## config.mk

```make
export PLATFORM = asap7
export DESIGN_NAME = nou_rsp_drain_flat
export DESIGN_NICKNAME = d
export VERILOG_FILES = /design/src/rtl/nou_rsp_drain_pkg.sv /design/src/rtl/nou_rsp_drain_if.sv /design/src/rtl/nou_rsp_skid.sv /design/src/rtl/nou_rsp_drain.sv /design/src/flat_wrapper.sv
export SDC_FILE = /design/constraint.sdc
export NUM_CORES = 1
export LEC_CHECK = 0
export ABC_AREA = 1
export BUFFER_PORTS_ARGS = -buffer_cell BUFx2_ASAP7_75t_R
export CAP_MARGIN = 20
export CORE_ASPECT_RATIO = 0.7
export CORE_MARGIN = 1
export CORE_UTILIZATION = 35
export CORNER = TC
export DETAILED_ROUTE_END_ITERATION = 8
export MAX_ROUTING_LAYER = M5
export PLACE_DENSITY = 0.63
export SKIP_CTS_REPAIR_TIMING = 1
export SYNTH_ARGS = -nofsm -noshare
export SYNTH_HDL_FRONTEND = slang
export SYNTH_SLANG_ARGS = --single-unit
```

## constraint.sdc

```tcl
# times in ps, capacitances in fF
create_clock -name clk -period 550 [get_ports clk]
set_input_delay 55 -clock clk [delete_from_list [all_inputs] [get_ports clk]]
set_output_delay 55 -clock clk [all_outputs]
set_load 1 [all_outputs]
```

## src/rtl/nou_rsp_drain_pkg.sv

```systemverilog
// Shared definitions for the response-drain block: default word width and the
// interrupt-coalescing state encoding.
`ifndef NOU_XOCC_CMD_WIDTH
`define NOU_XOCC_CMD_WIDTH 32
`endif

package nou_rsp_drain_pkg;

    localparam int NOU_DATA_W = `NOU_XOCC_CMD_WIDTH;
    localparam int SKID_DEPTH = 2;

    typedef enum logic [1:0] {
        IRQ_IDLE = 2'd0,
        IRQ_WAIT = 2'd1,
        IRQ_FIRE = 2'd2
    } irq_state_e;

endpackage

```

## src/rtl/nou_rsp_drain_if.sv

```systemverilog
// Response-FIFO read port plus the XOCC response channel toward the core.
interface nou_rsp_drain_if
    import nou_rsp_drain_pkg::*;
#(
    parameter int DATA_W = NOU_DATA_W,
    parameter int CNT_W  = 6
);
    logic              rsp_fifo_empty;
    logic [CNT_W-1:0]  rsp_fifo_cnt;
    logic              rsp_fifo_rd_en;
    logic [DATA_W-1:0] rsp_fifo_rd_data;
    logic              xocc_rsp_vld;
    logic              xocc_rsp_rdy;
    logic [DATA_W-1:0] xocc_rsp_data;

    modport master (
        input  rsp_fifo_empty, rsp_fifo_cnt, rsp_fifo_rd_data, xocc_rsp_rdy,
        output rsp_fifo_rd_en, xocc_rsp_vld, xocc_rsp_data
    );

    modport slave (
        output rsp_fifo_empty, rsp_fifo_cnt, rsp_fifo_rd_data, xocc_rsp_rdy,
        input  rsp_fifo_rd_en, xocc_rsp_vld, xocc_rsp_data
    );
endinterface

```

## src/rtl/nou_rsp_skid.sv

```systemverilog
// Two-entry output buffer that hides the FIFO read latency; reads are issued
// only when a slot is guaranteed free for the returning word.
module nou_rsp_skid
    import nou_rsp_drain_pkg::*;
#(
    parameter int DATA_W = NOU_DATA_W
) (
    input  logic             clk,
    input  logic             rst_n,
    nou_rsp_drain_if.master  bus,
    output logic [1:0]       occ,
    output logic             inflight
);
    logic [1:0]        occ_reg;
    logic              head_reg;
    logic              tail_reg;
    logic              inflight_reg;
    logic              pop;
    logic              rd_en;
    logic [1:0]        occ_next_pop;
    logic [DATA_W-1:0] ent [SKID_DEPTH];

    // Credit check counts the slot freed by a same-cycle pop, so rdy feeds rd_en directly.
    always_comb begin
        pop          = (occ_reg != 2'd0) && bus.xocc_rsp_rdy;
        occ_next_pop = occ_reg - {1'b0, pop};
        rd_en        = !bus.rsp_fifo_empty && ((occ_next_pop + {1'b0, inflight_reg}) < 2'd2);
    end

    always_ff @(posedge clk or negedge rst_n) begin
        if (!rst_n) begin
            occ_reg      <= 2'd0;
            head_reg     <= 1'b0;
            tail_reg     <= 1'b0;
            inflight_reg <= 1'b0;
        end else begin
            occ_reg      <= occ_reg + {1'b0, inflight_reg} - {1'b0, pop};
            inflight_reg <= rd_en;
            if (pop)
                head_reg <= ~head_reg;
            if (inflight_reg)
                tail_reg <= ~tail_reg;
        end
    end

    for (genvar gi = 0; gi < SKID_DEPTH; gi++) begin : g_ent
        logic [DATA_W-1:0] entry_reg;

        always_ff @(posedge clk or negedge rst_n) begin
            if (!rst_n)
                entry_reg <= '0;
            else if (inflight_reg && (tail_reg == 1'(gi)))
                entry_reg <= bus.rsp_fifo_rd_data;
        end

        assign ent[gi] = entry_reg;
    end

    assign bus.rsp_fifo_rd_en = rd_en;
    assign bus.xocc_rsp_vld   = (occ_reg != 2'd0);
    assign bus.xocc_rsp_data  = ent[head_reg];
    assign occ                = occ_reg;
    assign inflight           = inflight_reg;

endmodule

```

## src/rtl/nou_rsp_drain.sv

```systemverilog
// Drains completed responses to the core and coalesces them into an interrupt;
// also keeps a sticky error flag and a delivered-response counter.
module nou_rsp_drain
    import nou_rsp_drain_pkg::*;
#(
    parameter int DATA_W     = NOU_DATA_W,
    parameter int CNT_W      = 6,
    parameter int TMO_W      = 12,
    parameter int STATUS_BIT = 0
) (
    input  logic             clk,
    input  logic             rst_n,
    nou_rsp_drain_if.master  bus,
    input  logic             irq_en,
    input  logic [CNT_W-1:0] irq_thresh,
    input  logic [TMO_W-1:0] irq_timeout,
    input  logic             irq_clr,
    output logic             nou_irq,
    input  logic             err_clr,
    output logic             rsp_err,
    output logic [31:0]      rsp_dlv_cnt
);
    logic [1:0]       occ;
    logic             inflight;
    logic             hs;
    logic [CNT_W:0]   avail;
    logic [CNT_W:0]   thresh_eff;
    irq_state_e       state_reg;
    logic [TMO_W-1:0] timer_reg;
    logic             irq_reg;
    logic             err_reg;
    logic [31:0]      dlv_cnt_reg;

    nou_rsp_skid #(.DATA_W(DATA_W)) u_skid (
        .clk      (clk),
        .rst_n    (rst_n),
        .bus      (bus),
        .occ      (occ),
        .inflight (inflight)
    );

    // Words already pulled out of the FIFO still count as available to the core.
    always_comb begin
        hs         = bus.xocc_rsp_vld && bus.xocc_rsp_rdy;
        avail      = {1'b0, bus.rsp_fifo_cnt} + (CNT_W+1)'(occ) + (CNT_W+1)'(inflight);
        thresh_eff = (irq_thresh == '0) ? (CNT_W+1)'(1) : {1'b0, irq_thresh};
    end

    always_ff @(posedge clk or negedge rst_n) begin
        if (!rst_n) begin
            state_reg <= IRQ_IDLE;
            timer_reg <= '0;
            irq_reg   <= 1'b0;
        end else if (!irq_en) begin
            state_reg <= IRQ_IDLE;
            irq_reg   <= 1'b0;
        end else begin
            case (state_reg)
                IRQ_IDLE: begin
                    if (avail != '0) begin
                        state_reg <= IRQ_WAIT;
                        timer_reg <= '0;
                    end
                end
                IRQ_WAIT: begin
                    if (timer_reg != '1)
                        timer_reg <= timer_reg + TMO_W'(1);
                    if (avail == '0) begin
                        state_reg <= IRQ_IDLE;
                    end else if ((avail >= thresh_eff) || (timer_reg == irq_timeout)) begin
                        state_reg <= IRQ_FIRE;
                        irq_reg   <= 1'b1;
                    end
                end
                IRQ_FIRE: begin
                    if (irq_clr) begin
                        state_reg <= IRQ_IDLE;
                        irq_reg   <= 1'b0;
                    end
                end
                default: begin
                    state_reg <= IRQ_IDLE;
                    irq_reg   <= 1'b0;
                end
            endcase
        end
    end

    // A new error outranks a same-cycle clear so it is never lost.
    always_ff @(posedge clk or negedge rst_n) begin
        if (!rst_n) begin
            err_reg     <= 1'b0;
            dlv_cnt_reg <= 32'd0;
        end else begin
            if (hs)
                dlv_cnt_reg <= dlv_cnt_reg + 32'd1;
            if (hs && bus.xocc_rsp_data[STATUS_BIT])
                err_reg <= 1'b1;
            else if (err_clr)
                err_reg <= 1'b0;
        end
    end

    assign nou_irq     = irq_reg;
    assign rsp_err     = err_reg;
    assign rsp_dlv_cnt = dlv_cnt_reg;

endmodule

```

## src/flat_wrapper.sv

```systemverilog
// flat-port wrapper written by rule: the top's interface ports become plain ports
module nou_rsp_drain_flat import nou_rsp_drain_pkg::*;
#(
    parameter int DATA_W     = NOU_DATA_W,
    parameter int CNT_W      = 6,
    parameter int TMO_W      = 12,
    parameter int STATUS_BIT = 0
)
  (clk, rst_n, irq_en, irq_thresh, irq_timeout, irq_clr, nou_irq, err_clr, rsp_err, rsp_dlv_cnt, bus_rsp_fifo_empty, bus_rsp_fifo_cnt, bus_rsp_fifo_rd_data, bus_xocc_rsp_rdy, bus_rsp_fifo_rd_en, bus_xocc_rsp_vld, bus_xocc_rsp_data);
  nou_rsp_drain_if #(.DATA_W(DATA_W), .CNT_W(CNT_W)) bus_i ();
  input  logic clk;
  input  logic rst_n;
  input  logic irq_en;
  input  logic [CNT_W-1:0] irq_thresh;
  input  logic [TMO_W-1:0] irq_timeout;
  input  logic irq_clr;
  output logic nou_irq;
  input  logic err_clr;
  output logic rsp_err;
  output logic [31:0] rsp_dlv_cnt;
  input wire logic [$bits(bus_i.rsp_fifo_empty)-1:0] bus_rsp_fifo_empty;
  input wire logic [$bits(bus_i.rsp_fifo_cnt)-1:0] bus_rsp_fifo_cnt;
  input wire logic [$bits(bus_i.rsp_fifo_rd_data)-1:0] bus_rsp_fifo_rd_data;
  input wire logic [$bits(bus_i.xocc_rsp_rdy)-1:0] bus_xocc_rsp_rdy;
  output wire logic [$bits(bus_i.rsp_fifo_rd_en)-1:0] bus_rsp_fifo_rd_en;
  output wire logic [$bits(bus_i.xocc_rsp_vld)-1:0] bus_xocc_rsp_vld;
  output wire logic [$bits(bus_i.xocc_rsp_data)-1:0] bus_xocc_rsp_data;
  assign bus_i.rsp_fifo_empty = bus_rsp_fifo_empty;
  assign bus_i.rsp_fifo_cnt = bus_rsp_fifo_cnt;
  assign bus_i.rsp_fifo_rd_data = bus_rsp_fifo_rd_data;
  assign bus_i.xocc_rsp_rdy = bus_xocc_rsp_rdy;
  assign bus_rsp_fifo_rd_en = bus_i.rsp_fifo_rd_en;
  assign bus_xocc_rsp_vld = bus_i.xocc_rsp_vld;
  assign bus_xocc_rsp_data = bus_i.xocc_rsp_data;
  nou_rsp_drain #(.DATA_W(DATA_W), .CNT_W(CNT_W), .TMO_W(TMO_W), .STATUS_BIT(STATUS_BIT)) u_core (.clk(clk), .rst_n(rst_n), .bus(bus_i), .irq_en(irq_en), .irq_thresh(irq_thresh), .irq_timeout(irq_timeout), .irq_clr(irq_clr), .nou_irq(nou_irq), .err_clr(err_clr), .rsp_err(rsp_err), .rsp_dlv_cnt(rsp_dlv_cnt));
endmodule
```

## asap7_excerpts/config.mk

```make
# From asap7/config.mk (excerpt)
# The design's config.mk overrides what is set with ?=.
export DONT_USE_CELLS          = *x1p*_ASAP7* *xp*_ASAP7*
export DONT_USE_CELLS          += SDF* ICG*
export MIN_ROUTING_LAYER       ?= M2
export MIN_CLK_ROUTING_LAYER   ?= M4
export MAX_ROUTING_LAYER       ?= M7
```

## asap7_excerpts/tech.lef

```lef
# From asap7/lef/asap7_tech_1x_201209.lef (excerpt)
LAYER M2
  TYPE ROUTING ;
  DIRECTION HORIZONTAL ;
  WIDTH 0.018 ;
  PITCH 0.045 0.036 ;
END M2
LAYER M3
  TYPE ROUTING ;
  DIRECTION VERTICAL ;
  PITCH 0.036 ;
  WIDTH 0.018 ;
END M3
LAYER M4
  TYPE ROUTING ;
  DIRECTION HORIZONTAL ;
  PITCH 0.048 ;
  WIDTH 0.024 ;
END M4
LAYER M5
  TYPE ROUTING ;
  DIRECTION VERTICAL ;
  PITCH 0.048 ;
  WIDTH 0.024 ;
END M5
LAYER M6
  TYPE ROUTING ;
  DIRECTION HORIZONTAL ;
  PITCH 0.064 ;
  WIDTH 0.032 ;
END M6
LAYER M7
  TYPE ROUTING ;
  DIRECTION VERTICAL ;
  PITCH 0.064 ;
  WIDTH 0.032 ;
  TYPE ROUTING ;
  DIRECTION VERTICAL ;
END M7
# From asap7/lef/asap7sc7p5t_28_R_1x_220121a.lef (excerpt)
SITE asap7sc7p5t
  CLASS CORE ;
  SIZE 0.054 BY 0.270 ;
END asap7sc7p5t
```

## asap7_excerpts/setRC.tcl

```tcl
# From asap7/setRC.tcl (excerpt)
# Resistance in kohm and capacitance in fF, per um of wire. Final timing uses extracted values instead.
set_layer_rc -layer M2 -resistance 4.62311E-02 -capacitance 1.84542E-01
set_layer_rc -layer M3 -resistance 3.63251E-02 -capacitance 1.53955E-01
set_layer_rc -layer M4 -resistance 2.03083E-02 -capacitance 1.89434E-01
set_layer_rc -layer M5 -resistance 1.93005E-02 -capacitance 1.71593E-01
set_layer_rc -layer M6 -resistance 1.18619E-02 -capacitance 1.76146E-01
set_layer_rc -layer M7 -resistance 1.25311E-02 -capacitance 1.47030E-01
set_wire_rc -signal -resistance 3.23151E-02 -capacitance 1.73323E-01
set_wire_rc -clock -resistance 5.13971E-02 -capacitance 1.44549E-01
```

## asap7_excerpts/cells.lib

```liberty
/* An excerpt, not the whole library; the values are those that the flow read. It holds, for a
   selection of cell families, the type with the most instances after synthesis (run 1). It also
   covers part of the worst setup path after layout (run 1). Delay tables are given for some arcs of
   that path, cut to the rows and columns near its slews and loads. Of an arc's conditions, only
   those that set its delay on the path are kept. The other tables are samples, cut to their first
   index points. All files have the units and conditions of the first. Other cells, attributes and
   tables are omitted. */
/* asap7/lib/NLDM/asap7sc7p5t_AO_RVT_TT_nldm_211120.lib.gz */
library (asap7sc7p5t_AO_RVT_TT_nldm_211120) {
  delay_model : table_lookup;
  capacitive_load_unit (1,ff);
  leakage_power_unit : "1pW";
  time_unit : "1ps";
  voltage_unit : "1V";
  input_threshold_pct_fall : 50;
  input_threshold_pct_rise : 50;
  nom_temperature : 25;
  nom_voltage : 0.7;
  output_threshold_pct_fall : 50;
  output_threshold_pct_rise : 50;
  slew_lower_threshold_pct_fall : 10;
  slew_lower_threshold_pct_rise : 10;
  slew_upper_threshold_pct_fall : 90;
  slew_upper_threshold_pct_rise : 90;
  operating_conditions (PVT_0P7V_25C) {
    process : 1;
    temperature : 25;
    voltage : 0.7;
  }
  lu_table_template (delay_template_7x7_x1) {
    variable_1 : input_net_transition;
    variable_2 : total_output_net_capacitance;
  }
  cell (AO21x1_ASAP7_75t_R) {
    area : 0.08748;
    leakage_power () {
      value : 121.333;
    }
    pin (Y) {
      direction : output;
      function : "(A1 * A2) + (B)";
    }
    pin (A1) {
      direction : input;
      capacitance : 0.556025;
      rise_capacitance : 0.556025;
      fall_capacitance : 0.547479;
    }
    pin (A2) {
      direction : input;
      capacitance : 0.57002;
      rise_capacitance : 0.57002;
      fall_capacitance : 0.56961;
    }
    pin (B) {
      direction : input;
      capacitance : 0.570737;
      rise_capacitance : 0.56451;
      fall_capacitance : 0.570737;
    }
  }
  cell (AOI21x1_ASAP7_75t_R) {
    area : 0.11664;
    pin (Y) {
      direction : output;
      function : "(!A1 * !B) + (!A2 * !B)";
      timing () {
        related_pin : "A2";
        timing_sense : negative_unate;
        timing_type : combinational;
        cell_fall (delay_template_7x7_x1) {
          index_1 ("40, 80");
          index_2 ("2.88, 5.76");
          values ( \
            "21.8327, 30.7354", \
            "27.9274, 38.5339" \
          );
        }
      }
    }
    pin (A1) {
      direction : input;
      capacitance : 1.11252;
      rise_capacitance : 1.09883;
      fall_capacitance : 1.11252;
    }
    pin (A2) {
      direction : input;
      capacitance : 0.963289;
      rise_capacitance : 0.963289;
      fall_capacitance : 0.962465;
    }
    pin (B) {
      direction : input;
      capacitance : 1.13437;
      rise_capacitance : 1.13437;
      fall_capacitance : 1.1324;
    }
  }
}
/* asap7/lib/NLDM/asap7sc7p5t_INVBUF_RVT_TT_nldm_220122.lib.gz */
library (asap7sc7p5t_INVBUF_RVT_TT_nldm_211120) {
  lu_table_template (delay_template_7x7_x1) {
    variable_1 : input_net_transition;
    variable_2 : total_output_net_capacitance;
  }
  cell (INVx1_ASAP7_75t_R) {
    area : 0.04374;
    pin (Y) {
      direction : output;
      function : "!A";
      timing () {
        related_pin : "A";
        timing_sense : negative_unate;
        timing_type : combinational;
        cell_fall (delay_template_7x7_x1) {
          index_1 ("40, 80");
          index_2 ("1.44, 2.88");
          values ( \
            "17.8226, 24.5832", \
            "23.7179, 33.1966" \
          );
        }
      }
    }
    pin (A) {
      direction : input;
      capacitance : 0.619928;
      rise_capacitance : 0.619928;
      fall_capacitance : 0.619647;
    }
  }
}
/* asap7/lib/NLDM/asap7sc7p5t_SEQ_RVT_TT_nldm_220123.lib */
library (asap7sc7p5t_SEQ_RVT_TT_nldm_220123) {
  lu_table_template (delay_template_7x7) {
    variable_1 : input_net_transition;
    variable_2 : total_output_net_capacitance;
  }
  power_lut_template (passive_power_template_7x1) {
    variable_1 : input_transition_time;
  }
  cell (DFFASRHQNx1_ASAP7_75t_R) {
    area : 0.37908;
    leakage_power () {
      value : 288.555;
    }
    pin (QN) {
      direction : output;
      function : "IQN";
      timing () {
        related_pin : "CLK";
        timing_sense : non_unate;
        timing_type : rising_edge;
        cell_fall (delay_template_7x7) {
          index_1 ("5, 10, 20");
          index_2 ("5.76, 11.52");
          values ( \
            "80.6453, 102.26", \
            "82.3745, 103.994", \
            "85.7377, 107.359" \
          );
        }
      }
    }
    pin (CLK) {
      direction : input;
      capacitance : 0.462899;
      rise_capacitance : 0.462899;
      fall_capacitance : 0.461096;
      internal_power () {
        when : "(!D * !RESETN * !SETN * !QN)";
        rise_power (passive_power_template_7x1) {
          index_1 ("5, 10, 20");
          values ( \
            "0.267014, 0.264108, 0.259228" \
          );
        }
      }
    }
    pin (D) {
      direction : input;
      capacitance : 0.561679;
      rise_capacitance : 0.561679;
      fall_capacitance : 0.558755;
    }
    pin (RESETN) {
      direction : input;
      capacitance : 0.73979;
      rise_capacitance : 0.73979;
      fall_capacitance : 0.737324;
    }
    pin (SETN) {
      direction : input;
      capacitance : 1.07945;
      rise_capacitance : 1.07724;
      fall_capacitance : 1.07945;
    }
    ff (IQN,IQNN) {
      clear : "!SETN";
      clocked_on : "CLK";
      next_state : "!D";
      preset : "!RESETN";
    }
  }
}
/* asap7/lib/NLDM/asap7sc7p5t_SIMPLE_RVT_TT_nldm_211120.lib.gz */
library (asap7sc7p5t_SIMPLE_RVT_TT_nldm_211120) {
  lu_table_template (delay_template_7x7_x1) {
    variable_1 : input_net_transition;
    variable_2 : total_output_net_capacitance;
  }
  cell (AND2x4_ASAP7_75t_R) {
    area : 0.1458;
    pin (Y) {
      direction : output;
      function : "(A * B)";
      timing () {
        related_pin : "A";
        timing_sense : positive_unate;
        timing_type : combinational;
        cell_rise (delay_template_7x7_x1) {
          index_1 ("10, 20, 40");
          index_2 ("2.88, 5.76");
          values ( \
            "20.2724, 23.8726", \
            "22.5396, 26.1256", \
            "26.273, 29.9718" \
          );
        }
      }
    }
    pin (A) {
      direction : input;
      capacitance : 1.02282;
      rise_capacitance : 1.02282;
      fall_capacitance : 1.00014;
    }
    pin (B) {
      direction : input;
      capacitance : 0.986417;
      rise_capacitance : 0.98545;
      fall_capacitance : 0.986417;
    }
  }
  cell (FAx1_ASAP7_75t_R) {
    area : 0.20412;
    pin (CON) {
      direction : output;
      function : "(!A * !B) + (!A * !CI) + (!B * !CI)";
    }
    pin (SN) {
      direction : output;
      function : "(A * B * !CI) + (A * !B * CI) + (!A * B * CI) + (!A * !B * !CI)";
      timing () {
        related_pin : "CON";
        timing_sense : negative_unate;
        timing_type : combinational_fall;
        when : "(A * B * !CI)";
        cell_fall (delay_template_7x7_x1) {
          index_1 ("80, 160, 320");
          index_2 ("1.44, 2.88");
          values ( \
            "30.5483, 41.0534", \
            "39.9598, 54.6252", \
            "51.6344, 71.6335" \
          );
        }
      }
    }
    pin (A) {
      direction : input;
      capacitance : 1.82696;
      rise_capacitance : 1.82329;
      fall_capacitance : 1.82696;
    }
    pin (B) {
      direction : input;
      capacitance : 1.99671;
      rise_capacitance : 1.99586;
      fall_capacitance : 1.99671;
    }
    pin (CI) {
      direction : input;
      capacitance : 1.49446;
      rise_capacitance : 1.4923;
      fall_capacitance : 1.49446;
    }
  }
  cell (NAND2x2_ASAP7_75t_R) {
    area : 0.1458;
    pin (Y) {
      direction : output;
      function : "(!A) + (!B)";
      timing () {
        related_pin : "B";
        timing_sense : negative_unate;
        timing_type : combinational;
        cell_rise (delay_template_7x7_x1) {
          index_1 ("40, 80");
          index_2 ("5.76, 11.52");
          values ( \
            "30.0821, 42.0118", \
            "40.9095, 56.0028" \
          );
        }
      }
    }
    pin (A) {
      direction : input;
      capacitance : 1.92205;
      rise_capacitance : 1.92205;
      fall_capacitance : 1.84754;
    }
    pin (B) {
      direction : input;
      capacitance : 2.03952;
      rise_capacitance : 2.03814;
      fall_capacitance : 2.03952;
    }
  }
  cell (NOR2x1_ASAP7_75t_R) {
    area : 0.08748;
    leakage_power () {
      value : 82.0628;
    }
    pin (Y) {
      direction : output;
      function : "(!A * !B)";
    }
    pin (A) {
      direction : input;
      capacitance : 1.00136;
      rise_capacitance : 0.963743;
      fall_capacitance : 1.00136;
    }
    pin (B) {
      direction : input;
      capacitance : 1.01718;
      rise_capacitance : 1.01718;
      fall_capacitance : 1.01471;
    }
  }
  cell (NOR2x2_ASAP7_75t_R) {
    area : 0.1458;
    pin (Y) {
      direction : output;
      function : "(!A * !B)";
      timing () {
        related_pin : "B";
        timing_sense : negative_unate;
        timing_type : combinational;
        cell_fall (delay_template_7x7_x1) {
          index_1 ("40, 80");
          index_2 ("2.88, 5.76");
          values ( \
            "19.7415, 26.3428", \
            "26.1443, 35.2838" \
          );
        }
      }
    }
    pin (A) {
      direction : input;
      capacitance : 1.93079;
      rise_capacitance : 1.86264;
      fall_capacitance : 1.93079;
    }
    pin (B) {
      direction : input;
      capacitance : 2.05083;
      rise_capacitance : 2.05083;
      fall_capacitance : 2.04352;
    }
  }
}
```

# == Cells and area after synthesis (run 1), for the excerpt's cell types ==
# synth_cells_by_type
cell,n,area_um2
DFFASRHQNx1,117,44.352
AO21x1,110,9.623
NOR2x1,106,9.273
INVx1,95,4.155
NAND2x2,11,1.604
AOI21x1,11,1.283
NOR2x2,9,1.312
AND2x4,4,0.583
FAx1,2,0.408
other types (25),224,24.203
all cells,689,96.797

# == Cell delays on the worst setup path of the routed design (run 1) ==
# With extracted wires. A load is pins plus wire; the timer also models wire resistance, so a delay can differ from the table's value at that load.
# layout_path_start
path_kind,reg2reg
launch_clock_arrival_ps,82.9
# layout_arcs
cell,pins,edges,input_wire_delay_ps,input_transition_ps,output_load_fF,arc_delay_ps
DFFASRHQNx1,CLK->QN,rise->fall,0.0,13.7,7.12,88.5
FAx1,B->CON,fall->rise,0.2,67.3,0.71,37.7
INVx1,A->Y,rise->fall,0.0,47.2,1.55,19.4
FAx1,CI->CON,fall->rise,0.1,21.7,3.79,48.1
FAx1,CON->SN,rise->fall,0.0,89.4,2.37,38.7
NOR2x1,B->Y,fall->rise,0.1,73.8,1.85,28.1
AND5x1,C->Y,rise->rise,0.2,35.4,4.19,58.2
AOI21x1,A2->Y,rise->fall,0.6,46.8,4.99,29.4
NAND2x2,B->Y,fall->rise,0.3,47.3,10.33,41.5
NOR2x2,B->Y,rise->fall,0.3,57.5,2.91,22.6
NOR2x1,A->Y,fall->rise,0.1,25.7,1.10,16.2
AND2x4,A->Y,rise->rise,0.1,16.2,0.63,18.9
# layout_path_end
t_arrival_ps,532.2
t_required_ps,614.0
slack_ps,81.8

==> results.cfg, run 1 <==
[placed_design]
gp_congestion = 0.558
hpwl_mm = 1.38
io_buffers = 130
dp.cells = 1018

[final_layout]
fin_cells = 1085
num-nets-final = 1036
layout-drive-gt1-share_pct = 30.9
diodes = 0
final_common_cell = BUFx2
final_cell_mix = 168 x BUFx2, 117 x DFFASRHQNx1, 117 x TIEHIx1
n_fill_cell = 1431
largest_register_ff_count = 64
syn2layout_area_growth_pct = 24.8

[floorplan]
top_level_ports = 131
core_area_sq_um = 273
die_y_microns = 15.9
die_area_sq_um = 348
rows = 51
die_x_microns = 21.9
start_util_pct = 35.5

[global_route]
grt-busiest-layer = M2
grtUsageTotal_pct = 9.03
grt_max_degree = 65
m4_usage_pct = 2.61
use_m3_pct = 12.3
grt_pass1_wl_mm = 3.05
m2_usage_pct = 16.9
grt_overflow_total = 0
grt_pass1_vias = 6126

[worst_setup_path]
crit_path_max_fanout = 9
end_kind = register
reg2reg_depth = 10
crit_family = simple AND/OR/NAND/NOR gates
rr_startpoint = u_core.u_skid.inflight
rrSetupSlack_ps = 82
reg2reg_to = u_core.timer_reg[5]
path_class = register to register
cp_cell_sequence = FAx1 > INVx1 > FAx1 > NOR2x1 > AND5x1 > AOI21x1 > NAND2x2 > NOR2x2 > NOR2x1 > AND2x4
critPathMaxStageDelay_ps = 89
path_buf_inv = 1
required_ps = 614
worstSetupStartpointType = register
worstPathArrival_ps = 532
crit_slowest_cell = DFFASRHQNx1

[drt]
drcViolationCount = 0
drtAntennaViolNets = 0
wire_per_inst_microns = 1.79
num_vias = 6716
drt_wl_total_mm = 1.94
routed_via_density = 6.19
drtIter0Drc = 159
firstDrtPassIters = 4

[synth]
syn_inst = 689
mappedNetlistArea_sq_um = 96.8
yosysWarnings = 1
synth_seq_cells = 117
syn_avg_cell_area_sq_um = 0.140
yosysUniqueCellTypes = 34
synth-seq-area-share_pct = 45.8

[clocking]
clk_pin_slew_ps = 14
cts_buffer_depth = 2
cts_root_buf = BUFx4
htree_levels = 4
cts_tree = built
clkSinkCount = 117
cts_buffers = 17
clkLatencyLatePin_ps = 84

[timing]
slew_viol_final = 0
skew_ps = 5.32
hold_viol_final = 0
slew-limit-headroom_pct = 21.3
setup_violations = 0
tns_ps = 0
grt_setup_unrepaired = false
min_period_ps = 468
fin_crit_sh_pct = 85.1
fmax_mhz = 2140
tightestPinTransition_ps = 252

[flow_run]
cap_violations = 0

[status]
status = completed

[worst_hold_path]
hold_path.startpoint = bus_xocc_rsp_rdy
min_path_cells = 2
hp-class = input pin to register
hold_path_end = u_core.rsp_err

[power]
vdd_drop_max_mv = 3.13
p_per_area_nw_per_um2 = 10100
leakagePower_uw = 0.0853
-- power breakdown --
group / total, uW / internal (uW) / switching (uW)
clock network: 287 / 180 / 107
registers: 405 / 341 / 64.2
logic: 524 / 247 / 276
-- layer usage --
layer  wire length [microns]  part of all wire [%]
M6                         0                     0
M7                         0                     0
M4                       143                   7.4
M3                       852                    44
M2                       863                    45
M5                        77                   4.0
-- cell usage after synthesis --
library cell | count | share of area (%)
AND3x1 | 43 | 3.9
NOR2x1 | 106 | 9.6
NOR3x2 | 1 | 0.30
OR2x2 | 2 | 0.18
OR3x2 | 1 | 0.11
AND2x4 | 4 | 0.60
AND2x2 | 15 | 1.4
NAND2x2 | 11 | 1.7
AO32x1 | 1 | 0.12
BUFx2 | 24 | 1.8
OR3x1 | 4 | 0.36
TIEHIx1 | 1 | 0.045
NAND2x1 | 29 | 2.6
OA22x2 | 2 | 0.30
OR4x1 | 2 | 0.21
NAND3x2 | 2 | 0.60
AND4x1 | 3 | 0.32
NAND3x1 | 5 | 0.83
AOI21x1 | 11 | 1.3
BUFx6f | 1 | 0.15
OA21x2 | 11 | 1.2
NOR3x1 | 7 | 1.2
XOR2x2 | 22 | 3.6
INVx1 | 95 | 4.3
FAx1 | 2 | 0.42
OAI21x1 | 20 | 2.4
AOI22x1 | 3 | 0.45
AO21x1 | 110 | 9.9
NOR2x2 | 9 | 1.4
AND5x1 | 1 | 0.12
XOR2x1 | 3 | 0.54
XNOR2x2 | 10 | 1.7
INVx2 | 11 | 0.66
DFFASRHQNx1 | 117 | 46
-- worst register-to-register path: stages (launching register included) --
cell and delay (ps):
DFFASRHQNx1 89, FAx1 38, INVx1 19, FAx1 87, NOR2x1 28, AND5x1 58, AOI21x1 30, NAND2x2 42
NOR2x2 23, NOR2x1 16, AND2x4 19
-- cells by family after synthesis --
| group | share of synthesized area (%) |
|---|---|
| AND/OR/NAND/NOR | 25.2 |
| AO/OA/AOI/OAI | 15.7 |
| flip-flops | 45.8 |
| XOR/XNOR | 5.84 |
| adder cells (fa/ha/maj) | 0.422 |
| other | 0.0452 |
| buffers and inverters | 6.91 |
-- area by class of cell --
type                            count  area [sq um]  area share, %
Clock buffer                       26          4.78           3.96
Clock inverter                      5         0.408          0.338
Inverter                          106          4.80           3.97
Multi-Input combinational cell    440          45.7           37.8
Sequential cell                   117          44.4           36.7
Tap cell                          102          2.97           2.46
Tie cell                          117          5.12           4.24
Timing Repair Buffer              172          12.7           10.5
-- how the worst max path moves through the flow --
stage	startpoint	to	slack, ps	depth (start not counted)
after global placement	u_core.u_skid.inflight	u_core.timer_reg[5]	92	10
after detailed placement	u_core.u_skid.inflight	u_core.timer_reg[5]	85	10
after floorplan	u_core.u_skid.occ[0]	u_core.timer_reg[5]	117	10
final	u_core.u_skid.inflight	u_core.timer_reg[5]	82	10
after CTS	u_core.u_skid.inflight	u_core.timer_reg[5]	79	10
after global routing	u_core.u_skid.inflight	u_core.timer_reg[5]	62	10
-- through the flow --
stage / instance area (sq um) / hold WS [ps] / worst slack (ps) / power, uW / util [%]
after floorplan: 102 / 33.8 / 117 / 815 / -
after global placement: 113 / 61.5 / 91.8 / 931 / 41.4
after detailed placement: 113 / 62.7 / 85.2 / 933 / 41.4
after CTS: 118 / -20.9 / 79.0 / 1220 / 43.3
after global routing: 121 / 0.326 / 62.4 / 1270 / 44.3
final: 121 / 6.80 / 81.8 / 1220 / 44.3
Note: power is estimated with default switching activity, not from simulation.
==> inputs of run 2 (changes only) <==
RECOVER_POWER = 50   (was unset)
TNS_END_PERCENT = 30   (was unset)
==> results.cfg, run 2 (synthesized netlist as in run 1, its figures left out) <==
[status]
status = finished, violations left
violations = slew limit

[power]
leakagePower_uw = 0.0846
power_switching_uw = 445
clkPwrFrac_pct = 23.7
pwr-share-seq_pct = 33.3
p_comb_share_pct = 43.0
netSwitchingFraction_pct = 36.7
p_int_uw = 767
vdd_drop_max_mv = 3.12
p_per_area_nw_per_um2 = 10100

[timing]
setup_violations = 0
slew_viol_final = 22
grt_setup_unrepaired = false
fmax_mhz = 2140
slew-limit-headroom_pct = -2.58
hold_viol_final = 0
fin_crit_sh_pct = 85.0
tightestPinTransition_ps = 328
min_period_ps = 468
tns_ps = 0
finalWorstSetupSlack_ps = 82.2
fin_hold_ws_ps = 4.91
skew_ps = 5.34

[final_layout]
n_fill_cell = 1436
fin_cells = 1085
final_common_cell = BUFx2
seq_area_sq_um = 44.4
multiInputGateArea_sq_um = 45.5
layout-drive-gt1-share_pct = 30.0
diodes = 0
final_cell_mix = 170 x BUFx2, 117 x DFFASRHQNx1, 117 x TIEHIx1
num-nets-final = 1036
design_area_sq_um = 120
largest_register_ff_count = 64
syn2layout_area_growth_pct = 24.4

[floorplan]
die_area_sq_um = 348
rows = 51
core_area_sq_um = 273
top_level_ports = 131
start_util_pct = 35.5
die_x_microns = 21.9
die_y_microns = 15.9

[drt]
drcViolationCount = 0
firstDrtPassIters = 4
route.m4.wl_microns = 152
drtAntennaViolNets = 0
num_vias = 6707
route.m3.wl_microns = 854
routed_via_density = 6.18
drtIter0Drc = 153
dr.max_layer_used = M5
drt_wl_total_mm = 1.94
wire_per_inst_microns = 1.79
drt-m2-wl_microns = 852

[worst_setup_path]
worstPathArrival_ps = 532
reg2reg_depth = 10
path_class = register to register
crit_path_max_fanout = 9
end_kind = register
worstSetupStartpointType = register
required_ps = 614

[placed_design]
dp_slack_ps = 85.2
gp_congestion = 0.558
dp.cells = 1018
hpwl_mm = 1.38
io_buffers = 130
postPlaceCellArea_sq_um = 113

[clocking]
clkLatencyLatePin_ps = 84
cts_tree = built
htree_levels = 4
cts_buffers = 17
clkSinkCount = 117
cts_buffer_depth = 2
cts_root_buf = BUFx4
clk_pin_slew_ps = 14

[flow_run]
cap_violations = 0

[global_route]
grt_pass1_vias = 6126
grt_overflow_total = 0
grt_pass1_wl_mm = 3.05
grt_max_degree = 65
grtUsageTotal_pct = 9.03

[worst_hold_path]
min_path_cells = 2
hp-class = input pin to register
[run 2: worst max-delay path, stage by stage (launching register included)]
cell and delay [ps]:
DFFASRHQNx1 89, FAx1 38, INVx1 19, FAx1 87, NOR2x1 28, AND5x1 58, AOI21x1 29, NAND2x2 41
NOR2x2 23, NOR2x1 16, AND2x4 19
[run 2: worst paths after layout]
check | from | to | slack (ps)
setup / recovery | u_core.u_skid.inflight | u_core.timer_reg[5] | 82
setup reg to reg | u_core.u_skid.inflight | u_core.timer_reg[5] | 82
hold / removal | bus_xocc_rsp_rdy | u_core.rsp_err | 5
max in group asynchronous | rst_n | u_core.u_skid.inflight | 285
min in group asynchronous | rst_n | u_core.u_skid.g_ent[1].entry_reg[5] | 29
hold reg to reg | u_core.rsp_dlv_cnt[16] | u_core.rsp_dlv_cnt[16] | 62
[run 2: final cells by class]
type / instances / share of cell area [%]
clock buffers: 26 / 3.97
clock inverters: 5 / 0.339
inverters: 106 / 3.91
multi-input cells: 440 / 37.8
flip-flops and latches: 117 / 36.8
well taps: 102 / 2.47
tie cells: 117 / 4.25
repair buffers: 172 / 10.5
[run 2: power by group through the flow]
| stage | combinational, uW | clock [uW] | sequential (uW) |
|---|---|---|---|
| 6_report | 521 | 287 | 404 |
| 5_1_grt | 554 | 300 | 410 |
| 4_1_cts | 525 | 292 | 406 |
| 3_5_place_dp | 523 | 0 | 410 |
| 3_3_place_gp | 522 | 0 | 409 |
| 2_1_floorplan | 413 | 0 | 402 |
[run 2: layer usage]
metal  vias to the layer above  GRT usage [%]
M1                        2622              -
M4                          87           2.61
M7                           -              -
M3                         311           12.3
M2                        3687           16.9
M6                           0              -
M5                           0           2.40
[run 2: metrics by stage]
stage | total power (uW) | utilization (%)
2_1_floorplan | 815 | -
3_3_place_gp | 931 | 41.4
3_5_place_dp | 933 | 41.4
4_1_cts | 1220 | 43.3
5_1_grt | 1260 | 44.1
6_report | 1210 | 44.1
==> inputs of run 3 (changes only) <==
CORE_MARGIN = 1.2   (was 1)
==> results.cfg, run 3 (synthesized netlist as in run 1, its figures left out) <==
[drt]
wire_per_inst_microns = 1.80
num_vias = 6743
drtIter0Drc = 158
drcViolationCount = 0
drtAntennaViolNets = 0
drt_wl_total_mm = 1.96
routed_via_density = 6.21
firstDrtPassIters = 3

[global_route]
grt_pass1_vias = 6066
grtUsageTotal_pct = 8.68
grt_max_degree = 70
grt_overflow_total = 0
grt_pass1_wl_mm = 3.12

[status]
violations = slew limit
status = finished, violations left

[worst_setup_path]
path_class = register to register
reg2reg_depth = 10
worstSetupStartpointType = register
worstPathArrival_ps = 537
end_kind = register
reg2reg_to = u_core.timer_reg[5]
rr_startpoint = u_core.u_skid.inflight
rrSetupSlack_ps = 77
required_ps = 614
crit_path_max_fanout = 9

[final_layout]
largest_register_ff_count = 64
diodes = 0
syn2layout_area_growth_pct = 24.6
num-nets-final = 1038
final_cell_mix = 170 x BUFx2, 117 x DFFASRHQNx1, 117 x TIEHIx1
layout-drive-gt1-share_pct = 30.5
final_common_cell = BUFx2

[clocking]
htree_levels = 4
cts_tree = built
clkLatencyLatePin_ps = 86
cts_buffers = 17
clk_pin_slew_ps = 14
clkSinkCount = 117
cts_root_buf = BUFx4
cts_buffer_depth = 2

[timing]
slew-limit-headroom_pct = -2.86
tns_ps = 0
skew_ps = 5.99
min_period_ps = 473
hold_viol_final = 0
slew_viol_final = 28
fin_crit_sh_pct = 85.9
fin_hold_ws_ps = 4.13
tightestPinTransition_ps = 329
fmax_mhz = 2120
setup_violations = 0
grt_setup_unrepaired = false

[worst_hold_path]
hp-class = input pin to register
hold_path_end = u_core.rsp_err
min_path_cells = 2
hold_path.startpoint = bus_xocc_rsp_rdy

[power]
power_uw = 1210
vdd_drop_max_mv = 2.62
leakagePower_uw = 0.0849
p_per_area_nw_per_um2 = 10000

[floorplan]
start_util_pct = 36.2
die_x_microns = 22.3
top_level_ports = 131
core_area_sq_um = 268
die_y_microns = 16.3
rows = 50
die_area_sq_um = 363

[flow_run]
cap_violations = 0

[placed_design]
io_buffers = 130
gp_congestion = 0.584
hpwl_mm = 1.42
-- run 3: worst max-delay path, stage by stage (launching register included) --
cell         delay [ps]
DFFASRHQNx1          88
FAx1                 37
INVx1                19
FAx1                 87
NOR2x1               30
AND5x1               58
AOI21x1              29
NAND2x2              42
NOR2x2               23
NOR2x1               16
AND2x4               19
-- run 3: worst max path at each step --
stage,startpoint,endpoint,depth (start not counted)
global placement,u_core.u_skid.inflight,u_core.timer_reg[5],10
global route,u_core.u_skid.inflight,u_core.timer_reg[5],10
floorplan,u_core.u_skid.occ[0],u_core.timer_reg[5],10
detailed placement,u_core.u_skid.inflight,u_core.timer_reg[5],10
CTS,u_core.u_skid.inflight,u_core.timer_reg[5],10
finish,u_core.u_skid.inflight,u_core.timer_reg[5],10
-- run 3: final cells by class --
cell class | instances | area (sq um)
fillers | 1412 | 147
multi-input cells | 440 | 45.5
flip-flops and latches | 117 | 44.4
repair buffers | 174 | 12.9
tie cells | 117 | 5.12
inverters | 106 | 4.75
clock buffers | 22 | 4.30
well taps | 100 | 2.92
clock inverters | 9 | 0.816
-- run 3: metal layers --
metal / vias to the layer above / wire length [microns] / part of all wire [%] / GRT usage, %
M1: 2626 / - / - / -
M3: 354 / 831 / 42 / 11.5
M4: 91 / 152 / 7.8 / 2.27
M6: 0 / 0 / 0 / -
M2: 3672 / 892 / 46 / 17.0
M7: - / 0 / 0 / -
M5: 0 / 80 / 4.1 / 2.09
-- run 3: power by group --
group / total (uW) / internal [uW] / switching, uW / leakage [uW]
Clock: 282 / 168 / 113 / 0.00733
Combinational: 521 / 247 / 275 / 0.0582
Sequential: 405 / 341 / 63.8 / 0.0194
-- run 3: metrics by stage --
step | cells | area [sq um] | utilization [%] | setup slack [ps]
after floorplan | 805 | 102 | - | 117
after global placement | 1016 | 113 | 42.3 | 91.1
after detailed placement | 1016 | 113 | 42.3 | 82.1
after CTS | 1047 | 118 | 44.2 | 74.0
after global routing | 1085 | 121 | 45.1 | 58.7
final | 1085 | 121 | 45.1 | 77.4
